--- config.mk ---
export PLATFORM = asap7
export DESIGN_NAME = multicycle_control_fsm_flat
export DESIGN_NICKNAME = d
export VERILOG_FILES = /design/src/rtl/multicycle_control_fsm_pkg.sv /design/src/rtl/multicycle_control_fsm_if.sv /design/src/rtl/multicycle_control_fsm_wait_timer.sv /design/src/rtl/multicycle_control_fsm.sv /design/src/flat_wrapper.sv
export SDC_FILE = /design/constraint.sdc
export NUM_CORES = 1
export LEC_CHECK = 0
export BUFFER_PORTS_ARGS = -buffer_cell BUFx2_ASAP7_75t_R
export CAP_MARGIN = 10
export CORE_MARGIN = 2.5
export CORE_UTILIZATION = 30
export CORNER = WC
export DETAILED_ROUTE_END_ITERATION = 12
export MAX_ROUTING_LAYER = M5
export PLACE_DENSITY = 0.64
export SLEW_MARGIN = 10
export SYNTH_ARGS = -nofsm -noshare
export SYNTH_HDL_FRONTEND = slang
export SYNTH_HIERARCHICAL = 1
export SYNTH_MINIMUM_KEEP_SIZE = 0
export SYNTH_SLANG_ARGS = --single-unit
--- constraint.sdc ---
# times in ps, capacitances in fF
create_clock -name clk -period 660 [get_ports clk]
set_input_delay 132 -clock clk [delete_from_list [all_inputs] [get_ports clk]]
set_output_delay 132 -clock clk [all_outputs]
set_load 1 [all_outputs]
--- src/rtl/multicycle_control_fsm_pkg.sv ---
// rtl/multicycle_control_fsm_pkg.sv - shared encodings for the multi-cycle MIPS controller
// Purpose: opcode values, state encoding and datapath select encodings used by
//          the controller and its wait timer.
// Ports:   none (package).
package mips_ctrl_pkg;

   localparam logic [5:0] OP_RTYPE = 6'b000000;
   localparam logic [5:0] OP_LW    = 6'b100011;
   localparam logic [5:0] OP_SW    = 6'b101011;
   localparam logic [5:0] OP_BEQ   = 6'b000100;
   localparam logic [5:0] OP_J     = 6'b000010;
   localparam logic [5:0] OP_ADDI  = 6'b001000;
   localparam logic [5:0] OP_BNE   = 6'b000101;

   // Encodings are visible on state_dbg, so they are fixed explicitly.
   typedef enum logic [3:0] {
      ST_IDLE      = 4'd0,
      ST_FETCH     = 4'd1,
      ST_DECODE    = 4'd2,
      ST_MEM_ADDR  = 4'd3,
      ST_MEM_RD    = 4'd4,
      ST_MEM_WB    = 4'd5,
      ST_MEM_WR    = 4'd6,
      ST_EXEC      = 4'd7,
      ST_ALU_WB    = 4'd8,
      ST_BRANCH    = 4'd9,
      ST_JUMP      = 4'd10,
      ST_ADDI_EX   = 4'd11,
      ST_ADDI_WB   = 4'd12,
      ST_ERROR     = 4'd13,
      ST_BRANCH_NE = 4'd14
   } state_t;

   localparam logic [1:0] ALU_ADD   = 2'b00;
   localparam logic [1:0] ALU_SUB   = 2'b01;
   localparam logic [1:0] ALU_FUNCT = 2'b10;
   localparam logic [1:0] ALU_ADDI  = 2'b11;

   localparam logic [1:0] SRCB_RT      = 2'b00;
   localparam logic [1:0] SRCB_FOUR    = 2'b01;
   localparam logic [1:0] SRCB_IMM     = 2'b10;
   localparam logic [1:0] SRCB_IMM_SL2 = 2'b11;

   localparam logic [1:0] PCSRC_ALU    = 2'b00;
   localparam logic [1:0] PCSRC_ALUOUT = 2'b01;
   localparam logic [1:0] PCSRC_JUMP   = 2'b10;

   // States that hold a memory strobe and wait for mem_ready.
   function automatic logic is_wait_state(input state_t s);
      return (s == ST_FETCH) || (s == ST_MEM_RD) || (s == ST_MEM_WR);
   endfunction

endpackage

--- src/rtl/multicycle_control_fsm_if.sv ---
// rtl/multicycle_control_fsm_if.sv - controller <-> datapath signal bundle
// Purpose: groups the instruction/flag/handshake inputs and all datapath
//          enables. Optional macro MC_CTRL_BNE_EN adds branch_ne.
// Ports (master = controller view):
//   in : opcode, zero, mem_ready
//   out: pc_write, pc_write_cond, i_or_d, mem_read, mem_write, ir_write,
//        reg_dst, mem_to_reg, reg_write, alu_src_a, alu_src_b, alu_op,
//        pc_source, illegal_op, ctrl_error, state_dbg [, branch_ne]
interface multicycle_control_fsm_if #(
   parameter int OPCODE_W = 6,
   parameter int ALUOP_W  = 2
);
   logic [OPCODE_W-1:0] opcode;
   logic                zero;
   logic                mem_ready;
   logic                pc_write;
   logic                pc_write_cond;
   logic                i_or_d;
   logic                mem_read;
   logic                mem_write;
   logic                ir_write;
   logic                reg_dst;
   logic                mem_to_reg;
   logic                reg_write;
   logic                alu_src_a;
   logic [1:0]          alu_src_b;
   logic [ALUOP_W-1:0]  alu_op;
   logic [1:0]          pc_source;
   logic                illegal_op;
   logic                ctrl_error;
   logic [3:0]          state_dbg;
`ifdef MC_CTRL_BNE_EN
   logic                branch_ne;
`endif

   modport master (
      input  opcode, zero, mem_ready,
      output pc_write, pc_write_cond, i_or_d, mem_read, mem_write, ir_write,
             reg_dst, mem_to_reg, reg_write, alu_src_a, alu_src_b, alu_op,
             pc_source, illegal_op, ctrl_error, state_dbg
`ifdef MC_CTRL_BNE_EN
           , branch_ne
`endif
   );

   modport slave (
      output opcode, zero, mem_ready,
      input  pc_write, pc_write_cond, i_or_d, mem_read, mem_write, ir_write,
             reg_dst, mem_to_reg, reg_write, alu_src_a, alu_src_b, alu_op,
             pc_source, illegal_op, ctrl_error, state_dbg
`ifdef MC_CTRL_BNE_EN
           , branch_ne
`endif
   );

endinterface

--- src/rtl/multicycle_control_fsm_wait_timer.sv ---
// rtl/multicycle_control_fsm_wait_timer.sv - memory wait-state timeout counter
// Purpose: counts cycles spent waiting for mem_ready; expired flags the last
//          permitted waiting cycle.
// Ports: clk, rst_n (async active-low), clear, inc (in); expired (out).
module ctrl_wait_timer #(
   parameter int TIMEOUT_CYC = 15
) (
   input  logic clk,
   input  logic rst_n,
   input  logic clear,
   input  logic inc,
   output logic expired
);

   localparam int W = $clog2(TIMEOUT_CYC + 1);
   localparam logic [W-1:0] LAST = W'(TIMEOUT_CYC - 1);

   logic [W-1:0] count_q;

   // The count equals TIMEOUT_CYC-1 during the TIMEOUT_CYC-th waiting cycle;
   // a miss on mem_ready in that cycle is the one that brings it to
   // TIMEOUT_CYC, so that cycle is when the controller traps.
   assign expired = (count_q == LAST);

   always_ff @(posedge clk or negedge rst_n) begin
      if (!rst_n) begin
         count_q <= '0;
      end else if (clear) begin
         count_q <= '0;
      end else if (inc) begin
         count_q <= count_q + 1'b1;
      end
   end

endmodule

--- src/rtl/multicycle_control_fsm.sv ---
// rtl/multicycle_control_fsm.sv - multi-cycle MIPS sequencing controller
// Purpose: steps each instruction through FETCH/DECODE/EXECUTE/MEM/WB, stalls
//          on mem_ready and traps memory timeouts into a sticky ERROR state.
//          Optional macro MC_CTRL_BNE_EN enables bne decoding and branch_ne.
// Ports: clk, rst_n (async active-low); bus (multicycle_control_fsm_if.master).
module multicycle_control_fsm
   import mips_ctrl_pkg::*;
#(
   parameter int OPCODE_W    = 6,
   parameter int ALUOP_W     = 2,
   parameter int TIMEOUT_CYC = 15
) (
   input  logic                     clk,
   input  logic                     rst_n,
   multicycle_control_fsm_if.master bus
);

   state_t state_q, state_d;

   logic [OPCODE_W-1:0] op;
   logic                timer_clr, timer_inc, timer_expired;

   logic                pc_write, pc_write_cond, i_or_d, mem_read, mem_write;
   logic                ir_write, reg_dst, mem_to_reg, reg_write, alu_src_a;
   logic [1:0]          alu_src_b, pc_source;
   logic [ALUOP_W-1:0]  alu_op;
   logic                illegal_op, ctrl_error, branch_ne;

   assign op = bus.opcode;

   always_ff @(posedge clk or negedge rst_n) begin
      if (!rst_n) begin
         state_q <= ST_IDLE;
      end else begin
         state_q <= state_d;
      end
   end

   always_comb begin
      state_d       = state_q;
      pc_write      = 1'b0;
      pc_write_cond = 1'b0;
      i_or_d        = 1'b0;
      mem_read      = 1'b0;
      mem_write     = 1'b0;
      ir_write      = 1'b0;
      reg_dst       = 1'b0;
      mem_to_reg    = 1'b0;
      reg_write     = 1'b0;
      alu_src_a     = 1'b0;
      alu_src_b     = SRCB_RT;
      alu_op        = ALUOP_W'(ALU_ADD);
      pc_source     = PCSRC_ALU;
      illegal_op    = 1'b0;
      ctrl_error    = 1'b0;
      branch_ne     = 1'b0;

      case (state_q)
         ST_IDLE: state_d = ST_FETCH;

         ST_FETCH: begin
            mem_read  = 1'b1;
            alu_src_b = SRCB_FOUR;
            // PC+4 and IR load happen only on the cycle the read data is valid.
            if (bus.mem_ready) begin
               ir_write = 1'b1;
               pc_write = 1'b1;
               state_d  = ST_DECODE;
            end else if (timer_expired) begin
               state_d = ST_ERROR;
            end
         end

         ST_DECODE: begin
            alu_src_b = SRCB_IMM_SL2;
            case (op)
               OP_RTYPE:      state_d = ST_EXEC;
               OP_LW, OP_SW:  state_d = ST_MEM_ADDR;
               OP_BEQ:        state_d = ST_BRANCH;
               OP_J:          state_d = ST_JUMP;
               OP_ADDI:       state_d = ST_ADDI_EX;
`ifdef MC_CTRL_BNE_EN
               OP_BNE:        state_d = ST_BRANCH_NE;
`endif
               default: begin
                  illegal_op = 1'b1;
                  state_d    = ST_FETCH;
               end
            endcase
         end

         ST_MEM_ADDR: begin
            alu_src_a = 1'b1;
            alu_src_b = SRCB_IMM;
            state_d   = (op == OP_LW) ? ST_MEM_RD : ST_MEM_WR;
         end

         ST_MEM_RD: begin
            i_or_d   = 1'b1;
            mem_read = 1'b1;
            if (bus.mem_ready)  state_d = ST_MEM_WB;
            else if (timer_expired) state_d = ST_ERROR;
         end

         ST_MEM_WB: begin
            mem_to_reg = 1'b1;
            reg_write  = 1'b1;
            state_d    = ST_FETCH;
         end

         ST_MEM_WR: begin
            i_or_d    = 1'b1;
            mem_write = 1'b1;
            if (bus.mem_ready)  state_d = ST_FETCH;
            else if (timer_expired) state_d = ST_ERROR;
         end

         ST_EXEC: begin
            alu_src_a = 1'b1;
            alu_op    = ALUOP_W'(ALU_FUNCT);
            state_d   = ST_ALU_WB;
         end

         ST_ALU_WB: begin
            reg_dst   = 1'b1;
            reg_write = 1'b1;
            state_d   = ST_FETCH;
         end

         ST_BRANCH: begin
            alu_src_a     = 1'b1;
            alu_op        = ALUOP_W'(ALU_SUB);
            pc_write_cond = 1'b1;
            pc_source     = PCSRC_ALUOUT;
            state_d       = ST_FETCH;
         end

`ifdef MC_CTRL_BNE_EN
         ST_BRANCH_NE: begin
            alu_src_a     = 1'b1;
            alu_op        = ALUOP_W'(ALU_SUB);
            pc_write_cond = 1'b1;
            pc_source     = PCSRC_ALUOUT;
            branch_ne     = 1'b1;
            state_d       = ST_FETCH;
         end
`endif

         ST_JUMP: begin
            pc_write  = 1'b1;
            pc_source = PCSRC_JUMP;
            state_d   = ST_FETCH;
         end

         ST_ADDI_EX: begin
            alu_src_a = 1'b1;
            alu_src_b = SRCB_IMM;
            alu_op    = ALUOP_W'(ALU_ADDI);
            state_d   = ST_ADDI_WB;
         end

         ST_ADDI_WB: begin
            reg_write = 1'b1;
            state_d   = ST_FETCH;
         end

         // Only reset leaves ERROR.
         ST_ERROR: ctrl_error = 1'b1;

         default: state_d = ST_IDLE;
      endcase
   end

   // Any state change restarts the count, which covers entry to each wait state.
   assign timer_clr = (state_d != state_q);
   assign timer_inc = is_wait_state(state_q) && !bus.mem_ready;

   ctrl_wait_timer #(
      .TIMEOUT_CYC (TIMEOUT_CYC)
   ) u_wait_timer (
      .clk     (clk),
      .rst_n   (rst_n),
      .clear   (timer_clr),
      .inc     (timer_inc),
      .expired (timer_expired)
   );

   assign bus.pc_write      = pc_write;
   assign bus.pc_write_cond = pc_write_cond;
   assign bus.i_or_d        = i_or_d;
   assign bus.mem_read      = mem_read;
   assign bus.mem_write     = mem_write;
   assign bus.ir_write      = ir_write;
   assign bus.reg_dst       = reg_dst;
   assign bus.mem_to_reg    = mem_to_reg;
   assign bus.reg_write     = reg_write;
   assign bus.alu_src_a     = alu_src_a;
   assign bus.alu_src_b     = alu_src_b;
   assign bus.alu_op        = alu_op;
   assign bus.pc_source     = pc_source;
   assign bus.illegal_op    = illegal_op;
   assign bus.ctrl_error    = ctrl_error;
   assign bus.state_dbg     = state_q;
`ifdef MC_CTRL_BNE_EN
   assign bus.branch_ne     = branch_ne;
`else
   logic unused_bne;
   assign unused_bne = branch_ne;
`endif

endmodule

--- src/flat_wrapper.sv ---
// flat-port wrapper written by rule: the top's interface ports become plain ports
module multicycle_control_fsm_flat import mips_ctrl_pkg::*;
#(
   parameter int OPCODE_W    = 6,
   parameter int ALUOP_W     = 2,
   parameter int TIMEOUT_CYC = 15
)
  (clk, rst_n, bus_opcode, bus_zero, bus_mem_ready, bus_pc_write, bus_pc_write_cond, bus_i_or_d, bus_mem_read, bus_mem_write, bus_ir_write, bus_reg_dst, bus_mem_to_reg, bus_reg_write, bus_alu_src_a, bus_alu_src_b, bus_alu_op, bus_pc_source, bus_illegal_op, bus_ctrl_error, bus_state_dbg);
  multicycle_control_fsm_if #(.OPCODE_W(OPCODE_W), .ALUOP_W(ALUOP_W)) bus_i ();
  input  logic clk;
  input  logic rst_n;
  input wire logic [$bits(bus_i.opcode)-1:0] bus_opcode;
  input wire logic [$bits(bus_i.zero)-1:0] bus_zero;
  input wire logic [$bits(bus_i.mem_ready)-1:0] bus_mem_ready;
  output wire logic [$bits(bus_i.pc_write)-1:0] bus_pc_write;
  output wire logic [$bits(bus_i.pc_write_cond)-1:0] bus_pc_write_cond;
  output wire logic [$bits(bus_i.i_or_d)-1:0] bus_i_or_d;
  output wire logic [$bits(bus_i.mem_read)-1:0] bus_mem_read;
  output wire logic [$bits(bus_i.mem_write)-1:0] bus_mem_write;
  output wire logic [$bits(bus_i.ir_write)-1:0] bus_ir_write;
  output wire logic [$bits(bus_i.reg_dst)-1:0] bus_reg_dst;
  output wire logic [$bits(bus_i.mem_to_reg)-1:0] bus_mem_to_reg;
  output wire logic [$bits(bus_i.reg_write)-1:0] bus_reg_write;
  output wire logic [$bits(bus_i.alu_src_a)-1:0] bus_alu_src_a;
  output wire logic [$bits(bus_i.alu_src_b)-1:0] bus_alu_src_b;
  output wire logic [$bits(bus_i.alu_op)-1:0] bus_alu_op;
  output wire logic [$bits(bus_i.pc_source)-1:0] bus_pc_source;
  output wire logic [$bits(bus_i.illegal_op)-1:0] bus_illegal_op;
  output wire logic [$bits(bus_i.ctrl_error)-1:0] bus_ctrl_error;
  output wire logic [$bits(bus_i.state_dbg)-1:0] bus_state_dbg;
  assign bus_i.opcode = bus_opcode;
  assign bus_i.zero = bus_zero;
  assign bus_i.mem_ready = bus_mem_ready;
  assign bus_pc_write = bus_i.pc_write;
  assign bus_pc_write_cond = bus_i.pc_write_cond;
  assign bus_i_or_d = bus_i.i_or_d;
  assign bus_mem_read = bus_i.mem_read;
  assign bus_mem_write = bus_i.mem_write;
  assign bus_ir_write = bus_i.ir_write;
  assign bus_reg_dst = bus_i.reg_dst;
  assign bus_mem_to_reg = bus_i.mem_to_reg;
  assign bus_reg_write = bus_i.reg_write;
  assign bus_alu_src_a = bus_i.alu_src_a;
  assign bus_alu_src_b = bus_i.alu_src_b;
  assign bus_alu_op = bus_i.alu_op;
  assign bus_pc_source = bus_i.pc_source;
  assign bus_illegal_op = bus_i.illegal_op;
  assign bus_ctrl_error = bus_i.ctrl_error;
  assign bus_state_dbg = bus_i.state_dbg;
  multicycle_control_fsm #(.OPCODE_W(OPCODE_W), .ALUOP_W(ALUOP_W), .TIMEOUT_CYC(TIMEOUT_CYC)) u_core (.clk(clk), .rst_n(rst_n), .bus(bus_i));
endmodule
--- asap7_excerpts/config.mk ---
# Some lines of asap7/config.mk
# The design's config.mk overrides what is set with ?=.
export DONT_USE_CELLS          = *x1p*_ASAP7* *xp*_ASAP7*
export DONT_USE_CELLS          += SDF* ICG*
export IO_PLACER_H             ?= M4
export IO_PLACER_V             ?= M5
export MIN_ROUTING_LAYER       ?= M2
export MIN_CLK_ROUTING_LAYER   ?= M4
export MAX_ROUTING_LAYER       ?= M7
--- asap7_excerpts/tech.lef ---
# Some lines of asap7/lef/asap7_tech_1x_201209.lef
LAYER M2
  TYPE ROUTING ;
  DIRECTION HORIZONTAL ;
  WIDTH 0.018 ;
  PITCH 0.045 0.036 ;
END M2
LAYER M3
  TYPE ROUTING ;
  DIRECTION VERTICAL ;
  PITCH 0.036 ;
  WIDTH 0.018 ;
END M3
LAYER M4
  TYPE ROUTING ;
  DIRECTION HORIZONTAL ;
  PITCH 0.048 ;
  WIDTH 0.024 ;
END M4
LAYER M5
  TYPE ROUTING ;
  DIRECTION VERTICAL ;
  PITCH 0.048 ;
  WIDTH 0.024 ;
END M5
LAYER M6
  TYPE ROUTING ;
  DIRECTION HORIZONTAL ;
  PITCH 0.064 ;
  WIDTH 0.032 ;
END M6
LAYER M7
  TYPE ROUTING ;
  DIRECTION VERTICAL ;
  PITCH 0.064 ;
  WIDTH 0.032 ;
  TYPE ROUTING ;
  DIRECTION VERTICAL ;
END M7
# Some lines of asap7/lef/asap7sc7p5t_28_R_1x_220121a.lef
SITE asap7sc7p5t
  CLASS CORE ;
  SIZE 0.054 BY 0.270 ;
END asap7sc7p5t
--- asap7_excerpts/setRC.tcl ---
# Some lines of asap7/setRC.tcl
# kohm/um and fF/um, for estimates until the routed wires are extracted.
set_layer_rc -layer M2 -resistance 4.62311E-02 -capacitance 1.84542E-01
set_layer_rc -layer M3 -resistance 3.63251E-02 -capacitance 1.53955E-01
set_layer_rc -layer M4 -resistance 2.03083E-02 -capacitance 1.89434E-01
set_layer_rc -layer M5 -resistance 1.93005E-02 -capacitance 1.71593E-01
set_layer_rc -layer M6 -resistance 1.18619E-02 -capacitance 1.76146E-01
set_layer_rc -layer M7 -resistance 1.25311E-02 -capacitance 1.47030E-01
set_wire_rc -signal -resistance 3.23151E-02 -capacitance 1.73323E-01
set_wire_rc -clock -resistance 5.13971E-02 -capacitance 1.44549E-01
--- asap7_excerpts/cells.lib ---
/* Excerpt of the cell library that the flow read, with its values unchanged. Cells: for some kinds
   of gate, the type with the most instances after synthesis (run 1). It also covers part of the
   worst setup path after synthesis (run 1). Delay tables are given for some arcs of that path, cut
   to the rows and columns near its slews and loads. Of an arc's conditions, only those that set its
   delay on the path are kept. All files have the units and conditions of the first. Everything else
   is left out. */
/* asap7/lib/NLDM/asap7sc7p5t_AO_RVT_SS_nldm_211120.lib.gz */
library (asap7sc7p5t_AO_RVT_SS_nldm_211120) {
  delay_model : table_lookup;
  capacitive_load_unit (1,ff);
  leakage_power_unit : "1pW";
  time_unit : "1ps";
  voltage_unit : "1V";
  nom_temperature : 100;
  nom_voltage : 0.63;
  operating_conditions (PVT_0P63V_100C) {
    process : 1;
    temperature : 100;
    voltage : 0.63;
  }
  lu_table_template (delay_template_7x7_x1) {
    variable_1 : input_net_transition;
    variable_2 : total_output_net_capacitance;
  }
  cell (AO32x1_ASAP7_75t_R) {
    area : 0.11664;
    pin (Y) {
      direction : output;
      function : "(A1 * A2 * A3) + (B1 * B2)";
      max_capacitance : 46.08;
      timing () {
        related_pin : "B1";
        timing_sense : positive_unate;
        timing_type : combinational;
        when : "(A1 * A2 * !A3 * B2)";
        cell_fall (delay_template_7x7_x1) {
          index_1 ("10, 20, 40, 80");
          index_2 ("0.72, 1.44, 2.88");
          values ( \
            "43.5939, 48.8593, 57.5465", \
            "46.2675, 51.5442, 60.2453", \
            "52.4547, 57.7129, 66.4182", \
            "63.6341, 69.0472, 77.8756" \
          );
        }
      }
    }
    pin (A1) {
      direction : input;
      capacitance : 0.466978;
    }
    pin (A2) {
      direction : input;
      capacitance : 0.382854;
    }
    pin (A3) {
      direction : input;
      capacitance : 0.431154;
    }
    pin (B1) {
      direction : input;
      capacitance : 0.415392;
    }
    pin (B2) {
      direction : input;
      capacitance : 0.373094;
    }
  }
}
/* asap7/lib/NLDM/asap7sc7p5t_INVBUF_RVT_SS_nldm_220122.lib.gz */
library (asap7sc7p5t_INVBUF_RVT_SS_nldm_211120) {
  lu_table_template (delay_template_7x7_x1) {
    variable_1 : input_net_transition;
    variable_2 : total_output_net_capacitance;
  }
  cell (BUFx2_ASAP7_75t_R) {
    area : 0.0729;
    leakage_power () {
      value : 1885.9;
    }
    pin (Y) {
      direction : output;
      function : "A";
      max_capacitance : 92.16;
    }
    pin (A) {
      direction : input;
      capacitance : 0.5065;
    }
  }
  cell (BUFx6f_ASAP7_75t_R) {
    area : 0.1458;
    pin (Y) {
      direction : output;
      function : "A";
      max_capacitance : 184.32;
      timing () {
        related_pin : "A";
        timing_sense : positive_unate;
        timing_type : combinational;
        cell_fall (delay_template_7x7_x1) {
          index_1 ("10, 20, 40, 80");
          index_2 ("2.88, 5.76");
          values ( \
            "25.3251, 28.6431", \
            "28.8082, 32.1925", \
            "35.6888, 39.0962", \
            "45.8207, 49.4843" \
          );
        }
      }
    }
    pin (A) {
      direction : input;
      capacitance : 1.11924;
    }
  }
  cell (INVx1_ASAP7_75t_R) {
    area : 0.04374;
    leakage_power () {
      value : 707.158;
    }
    pin (Y) {
      direction : output;
      function : "!A";
      max_capacitance : 46.08;
      timing () {
        related_pin : "A";
        timing_sense : negative_unate;
        timing_type : combinational;
        cell_rise (delay_template_7x7_x1) {
          index_1 ("20, 40, 80");
          index_2 ("1.44, 2.88, 5.76");
          values ( \
            "20.0288, 29.3156, 47.7034", \
            "26.8262, 36.9058, 55.3468", \
            "36.0015, 49.924, 70.5385" \
          );
        }
      }
    }
    pin (A) {
      direction : input;
      capacitance : 0.578766;
    }
  }
}
/* asap7/lib/NLDM/asap7sc7p5t_SEQ_RVT_SS_nldm_220123.lib */
library (asap7sc7p5t_SEQ_RVT_SS_nldm_220123) {
  cell (DFFASRHQNx1_ASAP7_75t_R) {
    area : 0.37908;
    leakage_power () {
      value : 4004.39;
    }
    pin (QN) {
      direction : output;
      function : "IQN";
      max_capacitance : 46.08;
    }
    pin (CLK) {
      direction : input;
      capacitance : 0.433982;
    }
    pin (D) {
      direction : input;
      capacitance : 0.527811;
    }
    pin (RESETN) {
      direction : input;
      capacitance : 0.704025;
    }
    pin (SETN) {
      direction : input;
      capacitance : 1.02641;
    }
    ff (IQN,IQNN) {
      clear : "!SETN";
      clocked_on : "CLK";
      next_state : "!D";
      preset : "!RESETN";
    }
  }
}
/* asap7/lib/NLDM/asap7sc7p5t_SIMPLE_RVT_SS_nldm_211120.lib.gz */
library (asap7sc7p5t_SIMPLE_RVT_SS_nldm_211120) {
  lu_table_template (delay_template_7x7_x1) {
    variable_1 : input_net_transition;
    variable_2 : total_output_net_capacitance;
  }
  cell (AND2x4_ASAP7_75t_R) {
    area : 0.1458;
    pin (Y) {
      direction : output;
      function : "(A * B)";
      max_capacitance : 184.32;
      timing () {
        related_pin : "B";
        timing_sense : positive_unate;
        timing_type : combinational;
        cell_fall (delay_template_7x7_x1) {
          index_1 ("5, 10, 20");
          index_2 ("2.88, 5.76");
          values ( \
            "27.274, 31.8126", \
            "28.8199, 33.4569", \
            "32.4194, 37.0414" \
          );
        }
      }
    }
    pin (A) {
      direction : input;
      capacitance : 0.952813;
    }
    pin (B) {
      direction : input;
      capacitance : 0.914873;
    }
  }
  cell (AND3x1_ASAP7_75t_R) {
    area : 0.08748;
    leakage_power () {
      value : 1507.8;
    }
    pin (Y) {
      direction : output;
      function : "(A * B * C)";
      max_capacitance : 46.08;
    }
    pin (A) {
      direction : input;
      capacitance : 0.548668;
    }
    pin (B) {
      direction : input;
      capacitance : 0.511133;
    }
    pin (C) {
      direction : input;
      capacitance : 0.510343;
    }
  }
  cell (OR3x1_ASAP7_75t_R) {
    area : 0.08748;
    leakage_power () {
      value : 1201.74;
    }
    pin (Y) {
      direction : output;
      function : "(A) + (B) + (C)";
      max_capacitance : 46.08;
    }
    pin (A) {
      direction : input;
      capacitance : 0.549179;
    }
    pin (B) {
      direction : input;
      capacitance : 0.510903;
    }
    pin (C) {
      direction : input;
      capacitance : 0.511424;
    }
  }
  cell (OR4x1_ASAP7_75t_R) {
    area : 0.10206;
    pin (Y) {
      direction : output;
      function : "(A) + (B) + (C) + (D)";
      max_capacitance : 46.08;
      timing () {
        related_pin : "D";
        timing_sense : positive_unate;
        timing_type : combinational;
        cell_fall (delay_template_7x7_x1) {
          index_1 ("5, 10");
          index_2 ("0.72, 1.44, 2.88");
          values ( \
            "56.8821, 63.1783, 73.3117", \
            "57.9101, 64.2198, 74.318" \
          );
        }
      }
    }
    pin (A) {
      direction : input;
      capacitance : 0.553988;
    }
    pin (B) {
      direction : input;
      capacitance : 0.50988;
    }
    pin (C) {
      direction : input;
      capacitance : 0.505853;
    }
    pin (D) {
      direction : input;
      capacitance : 0.524946;
    }
  }
}
=== The excerpt's cells in the synthesized netlist (run 1) ===
{| class="wikitable"
|+ Cells by type
! cell type !! count !! area (um^2)
|-
| AND3x1 || 14 || 1.225
|-
| BUFx2 || 13 || 0.948
|-
| INVx1 || 9 || 0.394
|-
| DFFASRHQNx1 || 8 || 3.033
|-
| OR3x1 || 8 || 0.700
|-
| AO32x1 || 3 || 0.350
|-
| OR4x1 || 3 || 0.306
|-
| BUFx6f || 2 || 0.292
|-
| AND2x4 || 1 || 0.146
|-
| types not in the excerpt (21) || 61 || 6.109
|-
| total || 122 || 13.501
|}

=== Worst setup path after synthesis (run 1), arc by arc ===
No wires, ideal clock.

* Path type: input to register
* Arrival at the input port: 132.0 ps

{| class="wikitable"
|+ Arc by arc
! cell type !! pins !! edges !! input slew (ps) !! fanout !! output load (fF) !! arc delay (ps) !! arrival at the output (ps)
|-
| OR4x1 || D to Y || fall to fall || 0.0 || 1 || 0.51 || 54.0 || 186.0
|-
| OR3x1 || C to Y || fall to fall || 20.2 || 3 || 2.08 || 55.9 || 241.9
|-
| AO32x1 || B1 to Y || fall to fall || 32.3 || 1 || 1.12 || 53.0 || 294.9
|-
| BUFx6f || A to Y || fall to fall || 22.5 || 2 || 1.44 || 28.0 || 322.9
|-
| AND2x4 || B to Y || fall to fall || 10.0 || 1 || 0.51 || 25.0 || 347.9
|-
| OR3x1 || B to Y || fall to fall || 9.7 || 3 || 2.49 || 55.5 || 403.4
|-
| INVx1 || A to Y || fall to rise || 36.1 || 4 || 1.86 || 28.4 || 431.8
|-
| AND5x1 || D to Y || rise to rise || 35.5 || 1 || 0.53 || 62.8 || 494.6
|-
| AO21x2 || B to Y || rise to rise || 23.5 || 1 || 0.53 || 25.5 || 520.1
|}

* Data arrival time: 520.1 ps
* Data required time: 626.2 ps
* Setup slack: 106.0 ps

==> summary.md, run 1 <==
| Metric | Value |
|---|---|
| Maximum VDD drop | `0.000914 V` |
| Final nets | `162` |
| Max Fclk | `1770 MHz` |
| CP endpoint kind | `flip-flop` |
| Per-cell routed wire length | `1.74 um` |
| Pre-CTS WS | `67.0 ps` |
| Max_cap viols | `0` |
| Post-Syn Instances | `122` |
| Setup Total Neg Slack | `0 ps` |
| Cell Pwr Density | `6080 nW/um^2` |
| Post-route clock period utilization | `0.854` |
| WL M2 | `110 um` |
| Clk slew on worst S/H paths | `22 ps` |
| Root buffer cell | `BUFx2` |
| Min Hold Slack | `75.7 ps` |
| Leakage power | `194 nW` |
| Pin count of the biggest net entering global routing | `13` |
| Setup-failing EPs final | `0` |
| Die ar. | `137 sq um` |
| Cell row count | `24` |
| Unrepaired setup endpoints after global routing | `false` |
| Via density | `6.16` |
| Drt pass-1 iters | `3` |
| Maximum buffer depth of the clock tree | `2` |
| Fraction of layout cells with a size suffix above 1 | `0.473` |
| Fin crit period | `564 ps` |
| # hold bufs at CTS | `0` |
| I/O Pins | `32` |
| M4 WL | `36 um` |
| Final Slew Violations | `0` |
| GRT Resource Usage Total | `0.0393` |
| Post-detail-place hpwl | `291 um` |
| Clock skew | `2.72 ps` |
| Final hold vios | `0` |
| Critical Path RT | `683 ps` |
| Final std cells w/o fill | `198` |
| Mean Syn Cell Area | `0.111 sq um` |
| Routed wl M3 | `182 um` |
| CTS buffer count | `3` |
| RePlAce Congestion | `0.533` |
| Fillers | `221` |
| DRC viols | `0` |
| Resize count post-CTS | `0` |
| Area of the multi-input gates | `8.46 sq um` |
| FF+latch area | `3.03 sq um` |
| Dpl cells | `195` |
| CP Launch Type | `flip-flop` |
| Distinct cell type count after synthesis | `30` |
| Synth Warn # | `34` |
| Grt ovf | `0` |
| IO buf count | `30` |
| Via Count | `1220` |
| Clock Sink Count | `8` |
| CP Data Arrival Time | `587 ps` |
| Worst skew pair latency | `53 ps` |
| Die Width | `11.7 um` |
| Starting Density | `0.314` |
| Mapped cell area | `13.5 sq um` |
| Setup ws final | `96.3 ps` |
| H-tree levels | `1` |
| Post-synthesis sequential area ratio | `0.225` |
| Core area | `43.0 sq um` |
| Commonest non-fill, non-tap cells in the layout | `38 x BUFx2, 14 x AND3x1, 12 x AND2x2, 9 x INVx1` |
| First-pass GRT wire length | `551 um` |
| Post-CTS setup buffers | `0` |
| Status | `complete, no violations` |
| Die H | `11.7 um` |
| TritonCTS clock tree | `built` |
| Worst hold-check path type | `input pin to async pin` |
| Final wirelength | `345 um` |
| Detail Route Antenna Nets | `0` |
| Inserted Diodes | `0` |
| Crit-path max FO | `10` |
| Initial DRC Count | `17` |
| Area Overhead vs Synth | `23.0%` |
| Commonest non-fill, non-tap cell in the layout | `BUFx2` |
| Worst slew margin | `0.589` |
| Vias in the first global route | `1128` |
| CP Class | `flip-flop to flip-flop` |
| Slew @ Worst Pin | `132 ps` |
| #FFs+latches synth | `8` |
-- per-layer routing --
metal	track usage	vias up	part of all wire
M1	-	473	-
M2	0.0544	641	0.32
M3	0.0672	82	0.53
M4	0.0132	24	0.10
M5	0.0108	0	0.046
M6	-	0	0
M7	-	-	0
-- layout make-up --
| class | count | area share |
|---|---|---|
| tap | 48 | 0.0843 |
| clock buffer | 3 | 0.0132 |
| multi-input combinational | 84 | 0.509 |
| tie | 8 | 0.0211 |
| timing repair buffer | 35 | 0.154 |
| sequential | 8 | 0.183 |
| inverter | 12 | 0.0360 |
-- cells in the mapped netlist --
cell type	n	share of area
AND3x1	14	0.091
BUFx2	13	0.070
AND2x2	12	0.078
INVx1	9	0.029
DFFASRHQNx1	8	0.22
OR3x1	8	0.052
NOR2x1	6	0.039
AO21x1	5	0.032
OA211x2	5	0.043
AND4x1	4	0.030
OA21x2	4	0.030
AND5x1	3	0.026
AO32x1	3	0.026
OR2x2	3	0.019
OR4x1	3	0.023
AO21x2	2	0.015
AO221x1	2	0.022
BUFx6f	2	0.022
INVx3	2	0.011
OAI21x1	2	0.017
TIEHIx1	2	0.0065
XNOR2x2	2	0.024
AND2x4	1	0.011
AOI211x1	1	0.013
AOI21x1	1	0.0086
BUFx3	1	0.0065
INVx2	1	0.0043
NAND2x1	1	0.0065
OR5x1	1	0.0086
XOR2x2	1	0.012
-- state kept, by name, summed over array words and instances (netlist names) --
register	cells
u_core/u_wait_timer/count_q	4
u_core/bus.state_dbg	4
-- worst paths after layout --
kind | slack (ps) | start | to | cells past startpoint
max | 96 | u_core/bus.state_dbg[2] | u_core/u_wait_timer/count_q[2] | 8
min | 76 | rst_n | u_core/u_wait_timer/count_q[0] | 1
max reg2reg | 96 | u_core/bus.state_dbg[2] | u_core/u_wait_timer/count_q[2] | 8
min reg2reg | 128 | u_core/u_wait_timer/count_q[3] | u_core/u_wait_timer/count_q[3] | 2
max in group asynchronous | 567 | rst_n | u_core/bus.state_dbg[3] | 1
min in group clk | 128 | u_core/u_wait_timer/count_q[3] | u_core/u_wait_timer/count_q[3] | 2
-- power by group --
| part | leakage, nW | total (W) | internal [W] | switching [W] |
|---|---|---|---|---|
| logic | 175 | 0.0000770 | 0.0000393 | 0.0000375 |
| clock network | 2.83 | 0.00000695 | 0.00000360 | 0.00000335 |
| registers | 16.2 | 0.0000170 | 0.0000129 | 0.00000412 |
| total | 194 | 0.000101 | 0.0000558 | 0.0000450 |
-- cell families after synthesis --
kind of cell,count (synthesis),synth area share
buffers and inverters,28,0.143
flip-flops,8,0.225
other,2,0.00648
AO/OA/AOI/OAI,25,0.207
AND/OR/NAND/NOR,56,0.383
XOR/XNOR,3,0.0356
-- metrics by stage --
| step | util | power (W) | area, sq um |
|---|---|---|---|
| after floorplan | - | 0.0000836 | 13.8 |
| after global placement | 0.381 | 0.0000934 | 16.4 |
| after detailed placement | 0.381 | 0.0000944 | 16.4 |
| after CTS | 0.386 | 0.000101 | 16.6 |
| after global routing | 0.386 | 0.000106 | 16.6 |
| final | 0.386 | 0.000101 | 16.6 |
-- worst max-delay path, stage by stage, from the launching register on --
cell         delay, ps
DFFASRHQNx1        134
BUFx2               71
AND4x1              51
AO32x1              62
AND2x4              33
OR3x1               58
INVx1               33
AND5x1              64
AO21x2              26
Note: power is estimated with default switching activity, not from simulation.
==> run 2, diff against run 1 <==
Settings changed: PLACE_DENSITY 0.64 to 0.65.
Clock period 660 ps to 490 ps, I/O delays scaled along.
==> run 2 against run 1 <==
Compared with the run above:
- power grew 53%
- combinational power increased by 62%
- wire length grew 4.9%
- sequential power grew 20%
- largest cell class unchanged
- highest routed layer unchanged
==> summary.md, run 2 (synthesis gave the netlist of run 1 again) <==
| Metric | Value |
|---|---|
| Flop2flop setup slack | `12 ps` |
| Worst skew pair latency | `54 ps` |
| Final hold vios | `0` |
| Grt ovf | `0` |
| Die H | `11.7 um` |
| Drt pass-1 iters | `2` |
| Max_cap viols | `0` |
| CP Class | `flip-flop to flip-flop` |
| DRC viols | `0` |
| Final nets | `186` |
| Area Overhead vs Synth | `38.2%` |
| Unrepaired setup endpoints after global routing | `false` |
| Fillers | `239` |
| Critical Path RT | `515 ps` |
| Cell Pwr Density | `8290 nW/um^2` |
| Starting Density | `0.314` |
| Core area | `43.0 sq um` |
| Critical path's slowest cell | `DFFASRHQNx1` |
| Via Count | `1247` |
| Die ar. | `137 sq um` |
| Maximum VDD drop | `0.00142 V` |
| FF-to-FF Start | `u_core/bus.state_dbg[3]` |
| Combinational power share | `0.806` |
| Cell-internal power | `0.0000894 W` |
| Pin count of the biggest net entering global routing | `17` |
| Slew @ Worst Pin | `61.1 ps` |
| Root buffer cell | `BUFx2` |
| CP endpoint kind | `flip-flop` |
| Per-cell routed wire length | `1.63 um` |
| Final wirelength | `362 um` |
| I/O Pins | `32` |
| # hold bufs at CTS | `0` |
| Buffers plus inverters on the worst setup path | `3` |
| Setup-failing EPs final | `0` |
| Worst stage delay on the critical path | `96 ps` |
| Worst flop-to-flop path endpoint | `u_core/u_wait_timer/count_q[3]` |
| Die Width | `11.7 um` |
| Worst slew margin | `0.809` |
| Tot Pwr | `0.000155 W` |
| Clock skew | `3.14 ps` |
| Vias in the first global route | `1251` |
| Dpl cells | `213` |
| Sw Ratio | `0.420` |
| TritonCTS clock tree | `built` |
| Clock Sink Count | `8` |
| Area of the multi-input gates | `8.47 sq um` |
| IO buf count | `30` |
| Leakage power | `235 nW` |
| FF+latch area | `3.03 sq um` |
| Flop pwr share | `0.132` |
| Cell row count | `24` |
| Status | `complete, no violations` |
| Initial DRC Count | `6` |
| Fraction of layout cells with a size suffix above 1 | `0.563` |
| Commonest non-fill, non-tap cells in the layout | `56 x BUFx2, 13 x AND3x1, 12 x AND2x2` |
| CP Launch Type | `flip-flop` |
| CP Data Arrival Time | `503 ps` |
| GRT Resource Usage Total | `0.0409` |
| Post-detail-place hpwl | `306 um` |
| Post-route clock period utilization | `0.976` |
| Critical path cell sequence | `BUFx6f, INVx3, OR5x1, AO32x1, AND2x4, OR3x1, INVx2, AND5x1, AO21x2` |
| Clk pwr share | `0.062` |
| Min Hold Slack | `40.3 ps` |
| Final Slew Violations | `0` |
| Final std cells w/o fill | `222` |
| Clk slew on worst S/H paths | `23 ps` |
| Inserted Diodes | `0` |
| Psw | `0.0000650 W` |
| Commonest non-fill, non-tap cell in the layout | `BUFx2` |
| CTS buffer count | `3` |
| Worst hold-check path type | `input pin to async pin` |
| First-pass GRT wire length | `563 um` |
| FF-to-FF path depth | `9` |
| H-tree levels | `1` |
| Max Fclk | `2090 MHz` |
| Crit-path max FO | `5` |
| Detail Route Antenna Nets | `0` |
| RePlAce Congestion | `0.516` |
| Via density | `5.62` |
| Maximum buffer depth of the clock tree | `2` |
| Fin crit period | `478 ps` |
| Crit path max-delay family | `simple AND/OR/NAND/NOR gates` |
[run 2: cell types whose count changed in the layout (fill, tap and decap cells not counted), sizes merged]
cell  previous run  this run
BUF             38        62
[run 2: worst reg2reg max path, delay by kind of cell (launching register included)]
kind	cells	stage delay, ps
AOI/OAI and AO/OA	2	79
buffers and inverters	3	69
DFF	1	96
and+or+nand+nor	4	205
[run 2: repair_timing]
action	CTS	global route
setup endpoints to repair	0	3
gates resized for setup	0	3
setup buffers	0	6
[run 2: routing by layer]
metal	routed length, um	part of all wire	up-vias	track usage
M6	0	0	0	-
M7	0	0	-	-
M3	199	0.55	53	0.0730
M4	33	0.091	24	0.0152
M5	16	0.044	0	0.0117
M2	112	0.31	649	0.0512
M1	-	-	521	-
[run 2: power by group through the flow]
stage | Combinational [W] | Sequential, W | Clock (W)
6_report | 0.000125 | 0.0000204 | 0.00000954
5_1_grt | 0.000131 | 0.0000207 | 0.0000103
4_1_cts | 0.000120 | 0.0000203 | 0.00000962
3_5_place_dp | 0.000120 | 0.0000206 | 0
3_3_place_gp | 0.000118 | 0.0000205 | 0
2_1_floorplan | 0.0000926 | 0.0000199 | 0
[run 2: worst max path at each step]
stage / depth (start not counted) / startpoint / slack, ps / endpoint
floorplan: 10 / u_core/u_wait_timer/count_q[2] / -30 / u_core/u_wait_timer/count_q[2]
global placement: 9 / bus_opcode[0] / -23 / u_core/u_wait_timer/count_q[2]
detailed placement: 9 / bus_opcode[0] / -25 / u_core/u_wait_timer/count_q[2]
CTS: 9 / u_core/bus.state_dbg[3] / 2 / u_core/u_wait_timer/count_q[2]
global route: 9 / u_core/bus.state_dbg[3] / 0.04 / u_core/u_wait_timer/count_q[2]
finish: 9 / u_core/bus.state_dbg[3] / 12 / u_core/u_wait_timer/count_q[3]
[run 2: stage by stage]
stage,area [sq um],TNS (ps),util,setup WS (ps)
2_1_floorplan,13.8,-60.2,-,-30.2
3_3_place_gp,17.9,-48.9,0.416,-22.7
3_5_place_dp,17.9,-54.7,0.416,-24.5
4_1_cts,18.1,0,0.421,1.93
5_1_grt,18.7,0,0.434,0.0420
6_report,18.7,0,0.434,11.7
[run 2: final cells by class]
type	instances	area share
Inverter	12	0.0336
Clock buffer	3	0.0117
Tie cell	8	0.0188
Sequential cell	8	0.162
Timing Repair Buffer	59	0.245
Tap cell	48	0.0750
Multi-Input combinational cell	84	0.454
